### config.mk
export PLATFORM = ihp-sg13g2
export DESIGN_NAME = i2c_arbiter
export DESIGN_NICKNAME = d
export VERILOG_FILES = /design/src/rtl/i2c_arbiter.sv
export SDC_FILE = /design/constraint.sdc
export NUM_CORES = 1
export LEC_CHECK = 0
export ABC_AREA = 0
export CORE_MARGIN = 20
export CORE_UTILIZATION = 50
export CTS_BUF_LIST = sg13g2_buf_8
export CTS_CLUSTER_DIAMETER = 120
export DETAILED_ROUTE_END_ITERATION = 16
export DONT_BUFFER_PORTS = 1
export HOLD_SLACK_MARGIN = 0.03
export PLACE_DENSITY = 0.76
export SYNTH_ARGS = -nofsm -noshare
export SYNTH_HDL_FRONTEND = slang
export SYNTH_SLANG_ARGS = --single-unit
### constraint.sdc
create_clock -name clock -period 2.1 [get_ports clock]
set_input_delay 0.21 -clock clock [delete_from_list [all_inputs] [get_ports clock]]
set_output_delay 0.21 -clock clock [all_outputs]
set_load 0.02 [all_outputs]
### src/rtl/i2c_arbiter.sv
// i2c_arbiter
// Shares one I2C master between two requesters. A requester raises req[n] with
// its address/length/direction; the arbiter grants round-robin, issues one
// command to the master, steers the byte handshakes between the owner and the
// master, pulses done[n] when the last byte moves, then holds a bus-idle gap
// before the next grant.
//
// Ports
//   clock, reset                   system clock, synchronous active-high reset
//   req, reqAddr, reqLen, reqRdWr  per-requester command (n = 0, 1)
//   gnt, done, err                 grant (one-hot), end-of-transaction, watchdog abort
//   txData/txValid/txReady         write bytes from the requesters
//   rxData/rxValid/rxReady         read bytes to the requesters
//   mAddr/mLenMsg/mRdWr/mStart     command to the master
//   mInData/mInValid/mInReady      write bytes to the master
//   mOutData/mOutValid/mOutReady   read bytes from the master
//
// Build option: define I2C_ARB_TIMEOUT_EN to add a watchdog that aborts a
// transfer after TIMEOUT transfer cycles without a byte handshake.
//
// state | meaning
// IDLE  | no owner; grant on any request
// START | owner granted; mStart pulses (or zero-length finishes here)
// XFER  | bytes flow between owner and master
// GAP   | no owner; stop-condition guard of GAP_CYCLES cycles

module i2c_arbiter #(
    parameter int GAP_CYCLES = 16,
    parameter int TIMEOUT    = 65535
) (
    input  logic        clock,
    input  logic        reset,
    input  logic [1:0]  req,
    input  logic [13:0] reqAddr,
    input  logic [15:0] reqLen,
    input  logic [1:0]  reqRdWr,
    output logic [1:0]  gnt,
    input  logic [15:0] txData,
    input  logic [1:0]  txValid,
    output logic [1:0]  txReady,
    output logic [7:0]  rxData,
    output logic [1:0]  rxValid,
    input  logic [1:0]  rxReady,
    output logic [1:0]  done,
    output logic        err,
    output logic [6:0]  mAddr,
    output logic [7:0]  mLenMsg,
    output logic        mRdWr,
    output logic        mStart,
    output logic [7:0]  mInData,
    output logic        mInValid,
    input  logic        mInReady,
    input  logic [7:0]  mOutData,
    input  logic        mOutValid,
    output logic        mOutReady
);

    typedef enum logic [1:0] {IDLE, START, XFER, GAP} state_t;

    localparam int GAP_W = (GAP_CYCLES > 1) ? $clog2(GAP_CYCLES) : 1;
    localparam logic [GAP_W-1:0] GAP_LOAD = GAP_W'(GAP_CYCLES - 1);

    state_t           state_q, state_d;
    logic [1:0]       gnt_q, gnt_d;
    logic             owner_q, owner_d;
    logic             prio_q, prio_d;      // requester favoured on a tie
    logic [6:0]       addr_q, addr_d;
    logic [7:0]       len_q, len_d;
    logic             rdwr_q, rdwr_d;
    logic             start_q, start_d;
    logic [7:0]       cnt_q, cnt_d;
    logic [GAP_W-1:0] gap_q, gap_d;
    logic [1:0]       done_q, done_d;

    logic             win;
    logic [7:0]       len_sel;

`ifdef I2C_ARB_TIMEOUT_EN
    localparam int WD_W = $clog2(TIMEOUT + 1);
    localparam logic [WD_W-1:0] WD_LOAD = WD_W'(TIMEOUT - 1);
    logic [WD_W-1:0] wd_q, wd_d;
    logic            err_q, err_d;
`endif

    // Byte steering: the only combinational input-to-output paths.
    logic       in_xfer, wr_act, rd_act, xfer_hs;
    logic [7:0] own_tx_data;

    assign in_xfer     = (state_q == XFER);
    assign wr_act      = in_xfer & ~rdwr_q;
    assign rd_act      = in_xfer & rdwr_q;
    assign own_tx_data = owner_q ? txData[15:8] : txData[7:0];

    assign mInData   = wr_act ? own_tx_data : 8'h00;
    assign mInValid  = wr_act & txValid[owner_q];
    assign txReady   = {2{wr_act & mInReady}} & gnt_q;
    assign rxData    = rd_act ? mOutData : 8'h00;
    assign rxValid   = {2{rd_act & mOutValid}} & gnt_q;
    assign mOutReady = rd_act & rxReady[owner_q];
    assign xfer_hs   = (mInValid & mInReady) | (mOutValid & mOutReady);

    always_comb begin
        state_d = state_q;
        gnt_d   = gnt_q;
        owner_d = owner_q;
        prio_d  = prio_q;
        addr_d  = addr_q;
        len_d   = len_q;
        rdwr_d  = rdwr_q;
        start_d = 1'b0;
        cnt_d   = cnt_q;
        gap_d   = gap_q;
        done_d  = 2'b00;
        win     = 1'b0;
        len_sel = 8'h00;
`ifdef I2C_ARB_TIMEOUT_EN
        wd_d    = wd_q;
        err_d   = 1'b0;
`endif
        case (state_q)
            IDLE: begin
                if (|req) begin
                    win     = (req[0] && req[1]) ? prio_q : req[1];
                    len_sel = win ? reqLen[15:8] : reqLen[7:0];
                    owner_d = win;
                    prio_d  = ~win;
                    gnt_d   = win ? 2'b10 : 2'b01;
                    addr_d  = win ? reqAddr[13:7] : reqAddr[6:0];
                    len_d   = len_sel;
                    rdwr_d  = reqRdWr[win];
                    cnt_d   = len_sel;
                    start_d = (len_sel != 8'h00);
                    state_d = START;
                end
            end
            START: begin
                if (len_q == 8'h00) begin
                    done_d  = gnt_q;
                    gnt_d   = 2'b00;
                    gap_d   = GAP_LOAD;
                    state_d = GAP;
                end else begin
                    state_d = XFER;
`ifdef I2C_ARB_TIMEOUT_EN
                    wd_d    = WD_LOAD;
`endif
                end
            end
            XFER: begin
                if (xfer_hs) begin
                    cnt_d = cnt_q - 8'd1;
`ifdef I2C_ARB_TIMEOUT_EN
                    wd_d  = WD_LOAD;
`endif
                    if (cnt_q == 8'd1) begin
                        done_d  = gnt_q;
                        gnt_d   = 2'b00;
                        gap_d   = GAP_LOAD;
                        state_d = GAP;
                    end
                end
`ifdef I2C_ARB_TIMEOUT_EN
                else if (wd_q == '0) begin
                    err_d   = 1'b1;
                    gnt_d   = 2'b00;
                    gap_d   = GAP_LOAD;
                    state_d = GAP;
                end else begin
                    wd_d = wd_q - 1'b1;
                end
`endif
            end
            GAP: begin
                if (gap_q == '0) begin
                    state_d = IDLE;
                end else begin
                    gap_d = gap_q - 1'b1;
                end
            end
            default: state_d = IDLE;
        endcase
    end

    always_ff @(posedge clock) begin
        if (reset) begin
            state_q <= IDLE;
            gnt_q   <= 2'b00;
            owner_q <= 1'b0;
            prio_q  <= 1'b0;
            addr_q  <= 7'h00;
            len_q   <= 8'h00;
            rdwr_q  <= 1'b0;
            start_q <= 1'b0;
            cnt_q   <= 8'h00;
            gap_q   <= '0;
            done_q  <= 2'b00;
`ifdef I2C_ARB_TIMEOUT_EN
            wd_q    <= '0;
            err_q   <= 1'b0;
`endif
        end else begin
            state_q <= state_d;
            gnt_q   <= gnt_d;
            owner_q <= owner_d;
            prio_q  <= prio_d;
            addr_q  <= addr_d;
            len_q   <= len_d;
            rdwr_q  <= rdwr_d;
            start_q <= start_d;
            cnt_q   <= cnt_d;
            gap_q   <= gap_d;
            done_q  <= done_d;
`ifdef I2C_ARB_TIMEOUT_EN
            wd_q    <= wd_d;
            err_q   <= err_d;
`endif
        end
    end

    assign gnt     = gnt_q;
    assign done    = done_q;
    assign mAddr   = addr_q;
    assign mLenMsg = len_q;
    assign mRdWr   = rdwr_q;
    assign mStart  = start_q;

`ifdef I2C_ARB_TIMEOUT_EN
    assign err = err_q;
`else
    // Without the watchdog TIMEOUT has no effect; keep it referenced.
    logic unused_timeout;
    assign unused_timeout = (TIMEOUT == 0);
    assign err = 1'b0;
`endif

endmodule

# [Word level (Yosys, flattened, before mapping)]
# Index checks and enable logic that the tools add are counted.
[op_classes] n_addsub=2 magnitude_cmp=2 eq_ne=10 muxes=36 bitwise_logic=15 reduce_logical=15
[op_table] cell="$mux 8" count=6
[op_table] cell="$mux 2" count=12
[op_table] cell="$mux 4" count=4
[op_table] cell="$pmux 8 s2" count=1
[op_table] cell="$pmux 4 s3" count=1
[op_table] cell="$reduce_and 5->1" count=2
[op_table] cell="$and 1x1->1" count=8
[op_table] cell="$eq 8x1->1 const B" count=1
[op_table] cell="$logic_not 8->1" count=1
[op_table] cell="$mux 1" count=8
[op_table] cell="$ne 2x2->1 const B" count=4
[op_table] cell="$pmux 2 s4" count=1
[op_table] cell="$reduce_bool 8->1" count=1
[op_table] cell="$sub 8x1->8 const B" count=1
[op_table] cell="$mux 7" count=1
[op_table] cell="$pmux 2 s3" count=1
[op_table] cell="$reduce_bool 3->1" count=2
[op_table] cell="$and 2x2->2" count=2
[op_table] cell="$eq 2x2->1 const B" count=2
[op_table] cell="$logic_not 4->1" count=1
[op_table] cell="$lt 1x2->1 const B" count=2
[op_table] cell="$ne 2x1->1 const B" count=2
[op_table] cell="$not 1->1" count=4
[op_table] cell="$pmux 2 s2" count=1
[op_table] cell="other kinds (11)" count=11
[totals] ff_bits=37 in_bits=66 output_inout_bits=44 wordCells=91

# [Depth between registers and ports, before layout]
# Gate-level depths: netlist (run 1).
[logic_depth] word_depth=7 depth_mapped=7

# [Worst setup path after synthesis (run 1)]
# Ideal clock, no wire load.
[synth_path] kind="register to register" from="reg state_q[1]" to="reg cnt_q[2]" setup_time_ps=126 arrival_time_ps=1021 required_ps=1974 path_slack_ps=953 path_stages_with_launch=8 n_path_buf=2 period_less_slack_ps=1147 cell_sequence="dfrbpq_1 > nor2b_2 > buf_8 > nand4_1 > and3_1 > buf_4 > a21o_1 > a21oi_1"
[synth_via] elab_chain_len=7 elab_cells_between_ends=14
[synth_rtl] item="from (decl)" line_no="63" text="state_t state_q, state_d;"
[synth_rtl] item="from (signal assigned)" line_no="202" text="state_q <= state_d;"
[synth_rtl] item="$eq 2x2->1" line_no="89, 120"
[synth_rtl] item="$and 1x1->1, on equally long branches" line_no="90, 91"
[synth_rtl] item="$and 1x1->1, on equally long branches" line_no="95, 99"
[synth_rtl] item="$and 1x1->1" line_no="100" text="assign xfer_hs = (mInValid & mInReady) | (mOutValid & mOutReady);"
[synth_rtl] item="$or 1x1->1" line_no="100"
[synth_rtl] item="$ne 2x1->1 (no source line)"
[synth_rtl] item="$reduce_and 3->1 (no source line)"
[synth_rtl] item="to (signal assigned)" line_no="210" text="cnt_q <= cnt_d;"
[synth_rtl] item="to (decl)" line_no="71" text="logic [7:0] cnt_q, cnt_d;"
# Several ways; a longest one is shown, not always the timed one.
# A chain may end at the register's enable or synchronous reset.

# [Worst setup path in the final report (run 1)]
[layout_path] from="reg state_q[1]" to="reg cnt_q[5]"
# Same word-level chain as after synthesis.

==> qor.txt, run 1 <==
==================================================================================================
First drt pass iteration count                                                                   4
Number of antenna repair diodes                                                                  0
Tap cell count                                                                                   0
Final slew viol count                                                                            0
WP buf/inv                                                                                       2
P per Cell Area                                                                        426 nW/um^2
Maximum number of buffers from clock root to sink                                                2
Count of routing violations after the opening detailed-route iteration                         133
Synthesized cell area                                                                    4280 um^2
Final hold violation count                                                                       0
Area of the multi-input gates                                                            2230 um^2
Post-Syn Area per Cell                                                                   14.5 um^2
Share of post-route cells with drive strength above 1                                        4.41%
Cell accounting for the most synthesized area                                         sg13g2_dfrbpq_1
Number of global-route vias before repair                                                     2172
Number of distinct library cells after synthesis                                                31
R2R cell count                                                                                   7
Area of the core                                                                         8010 um^2
Clock sink count                                                                                37
Leading post-synthesis cells by instance count                                        sg13g2_dfrbpq_1 (37), sg13g2_a21oi_1 (36), sg13g2_nor2_1 (36)
Critical R2R Capture                                                                      cnt_q[5]
Critical path class                                                                        reg2reg
Number of hold buffers added after CTS                                                           0
Number of failing setup endpoints in the final timing report                                     0
Leading cell type by number of instances after synthesis                              sg13g2_dfrbpq_1
Die Y-Extent                                                                                133 um
Final Cycle Share                                                                            76.6%
Global route overflow                                                                            0
HPWL Detailed                                                                              8310 um
Area enclosed by the die boundary                                                       17600 um^2
Count of input and output buffers                                                                0
Post-route clock skew                                                                   0.00417 ns
Leakage power of the design                                                                 225 nW
Wire length the detailed router placed on Metal2                                           5440 um
Arrival time at the worst endpoint                                                         1.65 ns
Upper clock frequency limit                                                                622 MHz
Max-capacitance violation count                                                                  0
H-tree depth                                                                                     3
Library cell used as clock root buffer                                                sg13g2_buf_8
Metal4 routed wirelength                                                                    219 um
CP Max Fanout                                                                                    8
CTS tree                                                                                     built
Post-CTS repair timing setup buffer count                                                        0
Number of buffers inserted during clock tree synthesis                                           9
Min-Delay Path Depth                                                                             1
Seq/Total Area, Yosys                                                                        42.4%
Cell types occupying the most area after synthesis                                    sg13g2_dfrbpq_1 (42%), sg13g2_a21oi_1 (7.6%), sg13g2_nor2_1 (6.1%)
Top cell family by delay on the critical path                                         simple AND/OR/NAND/NOR gates
Worst hold start                                                                             reset
Routed Metal3 length                                                                       4520 um
Area growth from synthesis to layout                                                         9.75%
Type of element capturing the critical path                                              flip-flop
Wire length of the first global-routing pass                                              15600 um
Sum of negative setup slack                                                                   0 ns
Layout Nets                                                                                    405
Number of standard cells after synthesis                                                       296
Number of vias in the routed layout                                                           2160
Clock transition time at the flip-flop clock pins of the worst setup and hold paths        0.03 ns
Final standard cell count with taps included and fillers excluded                              340
Antenna-violating nets left                                                                      0
Vias/cell                                                                                     6.35
End point of the most critical hold path                                                  cnt_q[0]
Worst-skew pair later-pin latency                                                          0.17 ns
Number of register bits inferred by synthesis                                                   37
Critical R2R Launch                                                                     state_q[1]
Routability congestion estimate                                                              0.623
Headroom to the max-slew limit                                                               87.4%
CP Launch Type                                                                           flip-flop
Flop-to-flop setup slack                                                                   0.49 ns
Chip Width                                                                                  133 um
Slew of the pin with the lowest slew margin                                               0.316 ns
Worst EP required                                                                          2.14 ns
Most prevalent standard cell on the critical path                                     sg13g2_buf_1
Effective utilization at floorplan                                                           53.4%
Worst vdd rail ir drop                                                                     3.17 mV
Final critical-path required period                                                        1.61 ns
Total routing usage reported by global routing                                               8.11%
Max-fanout violation count                                                                       0
Result of the run                                                                     finished, final reports clean
Setup repair after global routing missed its margin                                          false
Number of ports placed on the die boundary                                                     110
Yosys warning total                                                                              1
Fraction of post-synthesis cell area in the top cell type by area                            42.4%
Leading register cell type out of synthesis                                           sg13g2_dfrbpq_1
Per-cell routed wire length                                                                30.0 um
Fillers                                                                                        446
Post-route DRC                                                                                   0
Crit-path cells                                                                       nor2b_2 -> buf_1 -> nand4_1 -> and3_1 -> buf_1 -> o21ai_1 -> a21oi_1
Max incr delay on CP                                                                       0.30 ns
Dpl cells                                                                                      328
Area occupied by registers                                                               1810 um^2
Class of the tightest hold or removal check                                                 in2reg
Post-cts gate resize count                                                                       0
Cell Rows                                                                                       23
Slowest stage cell, crit path                                                         sg13g2_nand4_1
Total wire length                                                                         10200 um
Antenna violations before repair                                                                 0
Largest net degree at the start of global routing                                               38
==================================================================================================
## where the power goes
part	switching [mW]	internal, mW
sequential	0.0830	1.07
combinational	0.203	0.133
clock	0.191	0.318
total	0.478	1.52
## metal layers
metal	track usage, %	vias up	part of all wire [%]
Metal1	-	1107	-
Metal4	0	2	2.2
Metal5	0	-	0.0098
Metal2	21.2	1000	53
Metal3	12.4	51	44
## cells in the final DEF (no fill, tap or decap), types with 2 or more instances in the layout
cell type        synthesis  layout
sg13g2_inv_1             6       9
sg13g2_and2_1           17      17
sg13g2_nand3_1           6       6
sg13g2_nand2b_1          6       6
sg13g2_tiehi             1      37
sg13g2_a21o_1            4       4
sg13g2_mux2_1           12      12
sg13g2_nor4_1            9       9
sg13g2_nor2_1           36      36
sg13g2_nand4_1           7       7
sg13g2_nor2b_1          19      19
sg13g2_a21oi_1          36      36
sg13g2_dfrbpq_1         37      37
sg13g2_and3_1            4       4
sg13g2_buf_1            15      16
sg13g2_nand2_1          21      21
sg13g2_nand3b_1          2       2
sg13g2_nor3_1           14      14
sg13g2_a22oi_1          11      11
sg13g2_buf_8             2       9
sg13g2_o21ai_1          20      20
## through the flow
step	area, um^2	power (mW)	worst slack [ns]	util (%)	hold WS [ns]
after floorplan	4540	1.43	0.953	-	0.275
after global placement	4470	1.49	0.686	55.8	0.281
after detailed placement	4470	1.50	0.540	55.8	0.288
after CTS	4700	2.01	0.523	58.6	0.108
after global routing	4700	2.09	0.390	58.6	0.102
final	4700	2.00	0.491	58.6	0.0977
## layout make-up
cell class,instances,share of cell area (%)
timing repair buffer,16,2.47
sequential,37,38.6
clock buffer,9,4.52
inverter,6,0.695
multi-input combinational,231,47.5
tie,38,5.87
clock inverter,3,0.348
## cells by family after synthesis
group	count (synthesis)	share of synthesized area [%]
multiplexers	13	5.55
flip-flops	37	42.4
AO/OA/AOI/OAI	72	16.2
other	2	0.339
buffers and inverters	26	5.17
AND/OR/NAND/NOR	146	30.4
## worst max-delay path by stage
stage / startpoint / endpoint / slack, ns / depth (start not counted)
after global routing: state_q[1] / cnt_q[3] / 0.39 / 7
after global placement: state_q[1] / cnt_q[3] / 0.69 / 7
after detailed placement: state_q[1] / cnt_q[5] / 0.54 / 7
after floorplan: state_q[1] / cnt_q[2] / 0.95 / 7
final: state_q[1] / cnt_q[5] / 0.49 / 7
after CTS: state_q[1] / cnt_q[3] / 0.52 / 7
## sequential cells by signal, indices dropped and copies added, names as in the netlist
| name | flops |
|---|---|
| mStart | 1 |
| prio_q | 1 |
| done | 2 |
| owner_q | 1 |
| state_q | 2 |
| cnt_q | 8 |
| gnt | 2 |
| gap_q | 4 |
| mLenMsg | 8 |
| mAddr | 7 |
| mRdWr | 1 |
No activity file was read; power rests on OpenSTA's default activity.
==> run 2: changes to the inputs <==
- clock period: 2.1 -> 1.6 ns (I/O delays scaled with it)
==> run 2 against run 1 <==
Effect of this change:
- setup slack worse by 0.29 ns
- non-clock buffer count is 1 higher
- die area stayed put
- largest cell class unchanged
- critical path depth is 1 lower
- clock skew hardly changed
- cell count is 0.29% higher
- global-route usage is 0.20 points lower
- largest power group unchanged
- combinational power is 30% higher
- total power is 31% higher
==> qor.txt, run 2 (synthesized netlist as in run 1, its figures left out) <==
==================================================================================================
Antenna violations before repair                                                                 0   unchanged
Worst vdd rail ir drop                                                                     4.11 mV   +30%
Type of element capturing the critical path                                              flip-flop
Min-Delay Path Depth                                                                             1   unchanged
Fillers                                                                                        442   -0.90%
Worst-skew pair later-pin latency                                                          0.17 ns   about the same
Global route overflow                                                                            0   unchanged
Total routing usage reported by global routing                                               7.91%   -0.20 points
Crit-path cells                                                                       nor2b_2 -> nand4_1 -> and3_1 -> buf_1 -> a21o_1 -> a21oi_1
Placed standard-cell area                                                                4480 um^2   +0.16%
Slowest stage cell, crit path                                                         sg13g2_nand4_1
P per Cell Area                                                                        558 nW/um^2   +31%
Layout Nets                                                                                    406   +0.25%
Class of the tightest hold or removal check                                                 in2reg
Library cell used as clock root buffer                                                sg13g2_buf_8
Area enclosed by the die boundary                                                       17600 um^2   unchanged
Post-cts gate resize count                                                                       0   unchanged
Tap cell count                                                                                   0   unchanged
Headroom to the max-slew limit                                                               87.4%   about the same
Number of vias in the routed layout                                                           2134   -1.2%
Max-capacitance violation count                                                                  0   unchanged
Area of the core                                                                         8010 um^2   unchanged
Number of failing setup endpoints in the final timing report                                     0   unchanged
Post-CTS repair timing setup buffer count                                                        0   unchanged
HPWL Detailed                                                                              8130 um   -2.1%
Maximum number of buffers from clock root to sink                                                2   unchanged
Max-fanout violation count                                                                       0   unchanged
Final Cycle Share                                                                            87.5%   +11 points
Final critical-path required period                                                        1.40 ns   -0.209 ns
Number of ports placed on the die boundary                                                     110   unchanged
Leakage power of the design                                                                 224 nW   -0.48%
Setup repair after global routing missed its margin                                          false
Post-route clock skew                                                                   0.00396 ns   -0.000213 ns
Number of global-route vias before repair                                                     2158   -0.64%
Area growth from synthesis to layout                                                         9.92%
Total wire length                                                                          9900 um   -2.8%
Chip Width                                                                                  133 um   unchanged
CP Max Fanout                                                                                    7   -1
Number of buffers inserted during clock tree synthesis                                           9   unchanged
Number of antenna repair diodes                                                                  0   unchanged
Worst EP required                                                                          1.64 ns   -0.50 ns
Sum of negative setup slack                                                                   0 ns   unchanged
Upper clock frequency limit                                                                715 MHz   +15%
Routability congestion estimate                                                              0.623   unchanged
Area of all placed cells without fillers                                                 4700 um^2   +0.15%
Vias/cell                                                                                     6.26   -1.5%
Share of post-route cells with drive strength above 1                                        4.40%   -0.013 points
Die Y-Extent                                                                                133 um   unchanged
Max incr delay on CP                                                                       0.31 ns   about the same
CP Launch Type                                                                           flip-flop
Clock transition time at the flip-flop clock pins of the worst setup and hold paths        0.03 ns   about the same
First drt pass iteration count                                                                   4   unchanged
Final Core Density                                                                           58.7%   +0.091 points
Post-route DRC                                                                                   0   unchanged
Final slew viol count                                                                            0   unchanged
Wire length of the first global-routing pass                                              15300 um   -2.3%
Clock sink count                                                                                37   unchanged
CTS tree                                                                                     built
Per-cell routed wire length                                                                29.0 um   -3.1%
Largest net degree at the start of global routing                                               38   unchanged
Commonest non-fill, non-tap cells in the layout                                       sg13g2_dfrbpq_1 (37), sg13g2_tiehi (37), sg13g2_a21oi_1 (36), sg13g2_nor2_1 (36), sg13g2_nand2_1 (21)
Arrival time at the worst endpoint                                                         1.44 ns   -0.21 ns
Effective utilization at floorplan                                                           53.4%   unchanged
Result of the run                                                                     finished, final reports clean
Final worst hold slack                                                                   0.0479 ns   -0.0498 ns
PnR Total Power                                                                            2.62 mW   +31%
Antenna-violating nets left                                                                      0   unchanged
Area occupied by registers                                                               1810 um^2   unchanged
Slew of the pin with the lowest slew margin                                               0.316 ns   -0.000558 ns
H-tree depth                                                                                     3   unchanged
Final hold violation count                                                                       0   unchanged
Cell Rows                                                                                       23   unchanged
Count of routing violations after the opening detailed-route iteration                         146   +9.8%
Count of input and output buffers                                                                0   unchanged
Area of the multi-input gates                                                            2230 um^2   unchanged
Critical path class                                                                        reg2reg
Number of hold buffers added after CTS                                                           0   unchanged
R2R cell count                                                                                   6   -1
==================================================================================================
[run 2: stage by stage]
step | std cells | setup slack (ns)
after global routing | 341 | 0.0995
after detailed placement | 329 | 0.227
after CTS | 341 | 0.217
after global placement | 329 | 0.315
after floorplan | 332 | 0.453
final | 341 | 0.200
[run 2: metal layers]
metal / track usage, % / routed length (um) / up-vias
Metal5: 0 / 0 / -
Metal4: 0 / 274 / 0
Metal3: 12.7 / 4470 / 50
Metal2: 19.9 / 5150 / 973
Metal1: - / - / 1111
[run 2: critical path: cells and delay by family, from the launching register on]
family / cells / cell delay, ns
and+or+nand+nor: 3 / 0.69
DFF: 1 / 0.24
buffers and inverters: 1 / 0.15
AOI/OAI and AO/OA: 2 / 0.20
[run 2: power by group]
group	switching (mW)	internal (mW)
clock	0.253	0.418
sequential	0.107	1.41
combinational	0.262	0.176
[run 2: path summary, 6_finish.rpt]
check,startpoint,endpoint,slack (ns)
worst max-delay path,state_q[1],cnt_q[3],0.20
worst min-delay path,reset,gap_q[3],0.05
worst max register to register,state_q[1],cnt_q[3],0.20
worst min register to register,gap_q[2],gap_q[2],0.29
[run 2: layout make-up]
cell class / count / share of cell area, %
clock buffer: 9 / 4.51
clock inverter: 3 / 0.347
inverter: 6 / 0.694
multi-input combinational: 231 / 47.4
sequential: 37 / 38.5
tie: 38 / 5.86
timing repair buffer: 17 / 2.62
==> run 3: changes to the inputs <==
- ABC_AREA: 0 -> 1
==> run 3 against run 2 <==
Effect of this change:
- sequential power rose by 8%
- sequential cell count did not move
- global-route usage fell by 0.30 points
- final area fell by 0.69%
- critical path depth fell by 1
- via count rose by 1.8%
- highest routed layer unchanged
- register-to-register slack improved by 0.07 ns
- cell count rose by 7.3%
- setup slack improved by 0.066 ns
==> qor.txt, run 3 <==
==================================================================================================
Result of the run                                                                     finished, final reports clean
Number of buffers inserted during clock tree synthesis                                           9   unchanged
Count of routing violations after the opening detailed-route iteration                         177   +21%
Top cell family by delay on the critical path                                         simple AND/OR/NAND/NOR gates
Post-cts gate resize count                                                                       0   unchanged
Leakage power of the design                                                                 220 nW   -1.9%
NetSw                                                                                     0.789 mW   +27%
Synthesized cell area                                                                    4170 um^2   -2.7%
First drt pass iteration count                                                                   4   unchanged
Class of the tightest hold or removal check                                                 in2reg
Final standard cell count with taps included and fillers excluded                              366   +7.3%
Number of register bits inferred by synthesis                                                   37   unchanged
Clock sink count                                                                                37   unchanged
Number of standard cells after synthesis                                                       312   +5.4%
Number of vias in the routed layout                                                           2172   +1.8%
R2R cell count                                                                                   6   unchanged
Net Sw Frac                                                                                  26.9%   +3.2 points
Critical R2R Capture                                                                      cnt_q[1]
Layout Nets                                                                                    431   +6.2%
Global route overflow                                                                            0   unchanged
Number of failing setup endpoints in the final timing report                                     0   unchanged
Fraction of post-synthesis cell area in the top cell type by area                            43.5%   +1.2 points
Clock transition time at the flip-flop clock pins of the worst setup and hold paths        0.03 ns   about the same
Total routing usage reported by global routing                                               7.61%   -0.30 points
Max-capacitance violation count                                                                  0   unchanged
Share of post-route cells with drive strength above 1                                        5.19%   +0.79 points
Area of the core                                                                         7890 um^2   -1.6%
Critical R2R Launch                                                                     state_q[1]
Sum of negative setup slack                                                                   0 ns   unchanged
Combinational share of power                                                                 21.7%   +5.0 points
Largest net degree at the start of global routing                                               16   -58%
Final slew viol count                                                                            0   unchanged
Flop-to-flop setup slack                                                                   0.27 ns   +0.07 ns
Number of ports placed on the die boundary                                                     110   unchanged
Worst EP required                                                                          1.44 ns   -0.20 ns
Number of distinct library cells after synthesis                                                25   -19%
Arrival time at the worst endpoint                                                         1.17 ns   -0.27 ns
Critical path class                                                                        reg2out
Worst vdd rail ir drop                                                                     8.55 mV   +110%
Tap cell count                                                                                   0   unchanged
Number of antenna repair diodes                                                                  0   unchanged
Final setup margin                                                                        0.266 ns   +0.0658 ns
Cell accounting for the most synthesized area                                         sg13g2_dfrbpq_1
Vias/cell                                                                                     5.93   -5.2%
Wire length of the first global-routing pass                                              14500 um   -5.2%
Headroom to the max-slew limit                                                               86.4%   -1.1 points
Post-route DRC                                                                                   0   unchanged
Count of input and output buffers                                                                0   unchanged
Seq/Total Area, Yosys                                                                        43.5%   +1.2 points
Final hold violation count                                                                       0   unchanged
Upper clock frequency limit                                                                750 MHz   +4.9%
Yosys warning total                                                                              1   unchanged
Antenna violations before repair                                                                 0   unchanged
Min-Delay Path Depth                                                                             1   unchanged
Post-route clock skew                                                                   0.00358 ns   -0.000371 ns
Slowest stage cell, crit path                                                         sg13g2_dfrbpq_1
Post-Syn Area per Cell                                                                   13.4 um^2   -7.7%
Internal portion of total power                                                            2.14 mW   +6.9%
Leading cell type by number of instances after synthesis                              sg13g2_nand2_1
Cell types occupying the most area after synthesis                                    sg13g2_dfrbpq_1 (44%), sg13g2_a21oi_1 (8.3%), sg13g2_nand2_1 (7.7%)
Leading post-synthesis cells by instance count                                        sg13g2_nand2_1 (44), sg13g2_a21oi_1 (38), sg13g2_dfrbpq_1 (37)
Max-fanout violation count                                                                       0   unchanged
Clock share of power                                                                         22.6%   -3.0 points
Max incr delay on CP                                                                       0.26 ns   -0.05 ns
PnR Total Power                                                                            2.93 mW   +12%
Worst slack at placement                                                                  0.304 ns   +0.0771 ns
Die Y-Extent                                                                                131 um   -0.94%
CP Launch Type                                                                           flip-flop
Worst hold start                                                                             reset
Effective utilization at floorplan                                                           52.8%   -0.60 points
Slew of the pin with the lowest slew margin                                               0.342 ns   +0.0265 ns
End point of the most critical hold path                                                  gap_q[2]
HPWL Detailed                                                                              7930 um   -2.4%
Chip Width                                                                                  131 um   -0.94%
Most common library cell in the layout ignoring fill and taps                         sg13g2_nand2_1
Post-CTS repair timing setup buffer count                                                        0   unchanged
Per-cell routed wire length                                                                25.6 um   -12%
Antenna-violating nets left                                                                      0   unchanged
Total wire length                                                                          9360 um   -5.4%
Crit-path cells                                                                       nand2_2 -> inv_1 -> nand2_1 -> buf_1 -> a21oi_1
Number of hold buffers added after CTS                                                           0   unchanged
Area enclosed by the die boundary                                                       17200 um^2   -1.9%
Dpl cells                                                                                      354   +7.6%
Commonest non-fill, non-tap cells in the layout                                       sg13g2_nand2_1 (44), sg13g2_a21oi_1 (38), sg13g2_dfrbpq_1 (37), sg13g2_tiehi (37), sg13g2_o21ai_1 (34)
Final worst hold slack                                                                   0.0435 ns   -0.00435 ns
P per Cell Area                                                                        627 nW/um^2   +12%
Final Cycle Share                                                                            83.4%   -4.1 points
Type of element capturing the critical path                                           primary output
Final critical-path required period                                                        1.33 ns   -0.0658 ns
CP Max Fanout                                                                                    8   +1
Routability congestion estimate                                                              0.585   -6.0%
Worst-skew pair later-pin latency                                                          0.17 ns   about the same
Library cell used as clock root buffer                                                sg13g2_buf_8
Number of global-route vias before repair                                                     2186   +1.3%
Maximum number of buffers from clock root to sink                                                2   unchanged
Leading register cell type out of synthesis                                           sg13g2_dfrbpq_1
H-tree depth                                                                                     3   unchanged
Cell Rows                                                                                       23   unchanged
Area growth from synthesis to layout                                                         12.2%
Setup repair after global routing missed its margin                                          false
WP buf/inv                                                                                       2   +1
Sequential power share                                                                       55.7%   -2.0 points
CTS tree                                                                                     built
==================================================================================================
## run 3: cell types whose count changed after synthesis, sizes merged, moves of 11 or more
cell	before	now
a22oi	11	0
and2	17	1
inv	6	31
mux2	13	0
nand2	21	47
nand2b	6	17
o21ai	20	34
## run 3: cell families (layout without fill, tap and decap cells)
family | after synthesis | in the layout | share of synthesized area (%)
XOR/XNOR | 2 | 2 | 0.697
other | 2 | 38 | 0.348
AND/OR/NAND/NOR | 146 | 146 | 29.6
AO/OA/AOI/OAI | 80 | 80 | 18.5
buffers and inverters | 45 | 63 | 7.40
flip-flops | 37 | 37 | 43.5
## run 3: area by class of cell
cell class	instances	area (um^2)
Clock inverter	3	16.3
Clock buffer	9	212
Sequential cell	37	1810
Multi-Input combinational cell	228	2030
Timing Repair Buffer	20	152
Tie cell	38	276
Inverter	31	172
Fill cell	444	3220
## run 3: metrics by stage
| step | utilization [%] | cell area (um^2) |
|---|---|---|
| 3_3_place_gp | 56.3 | 4440 |
| 2_1_floorplan | - | 4430 |
| 3_5_place_dp | 56.3 | 4440 |
| 5_1_grt | 59.2 | 4670 |
| 6_report | 59.2 | 4670 |
| 4_1_cts | 59.2 | 4670 |
## run 3: routing by layer
| layer | track usage (%) | wire length (um) |
|---|---|---|
| Metal2 | 19.8 | 4950 |
| Metal3 | 11.7 | 4240 |
| Metal4 | 0 | 165 |
| Metal5 | 0 | 0 |
## run 3: power by group through the flow
stage | clock network, mW | logic [mW] | registers (mW)
2_1_floorplan | 0 | 0.513 | 1.61
3_3_place_gp | 0 | 0.614 | 1.64
3_5_place_dp | 0 | 0.626 | 1.64
4_1_cts | 0.677 | 0.631 | 1.63
5_1_grt | 0.711 | 0.722 | 1.65
6_report | 0.662 | 0.636 | 1.63
## run 3: worst max-delay path by stage
stage,startpoint,to,cells past startpoint
after detailed placement,req[0],mStart,8
after global routing,prio_q,mStart,7
after global placement,state_q[1],cnt_q[2],6
after CTS,state_q[1],mInData[5],5
after floorplan,state_q[1],txReady[0],5
final,state_q[1],mInData[7],5
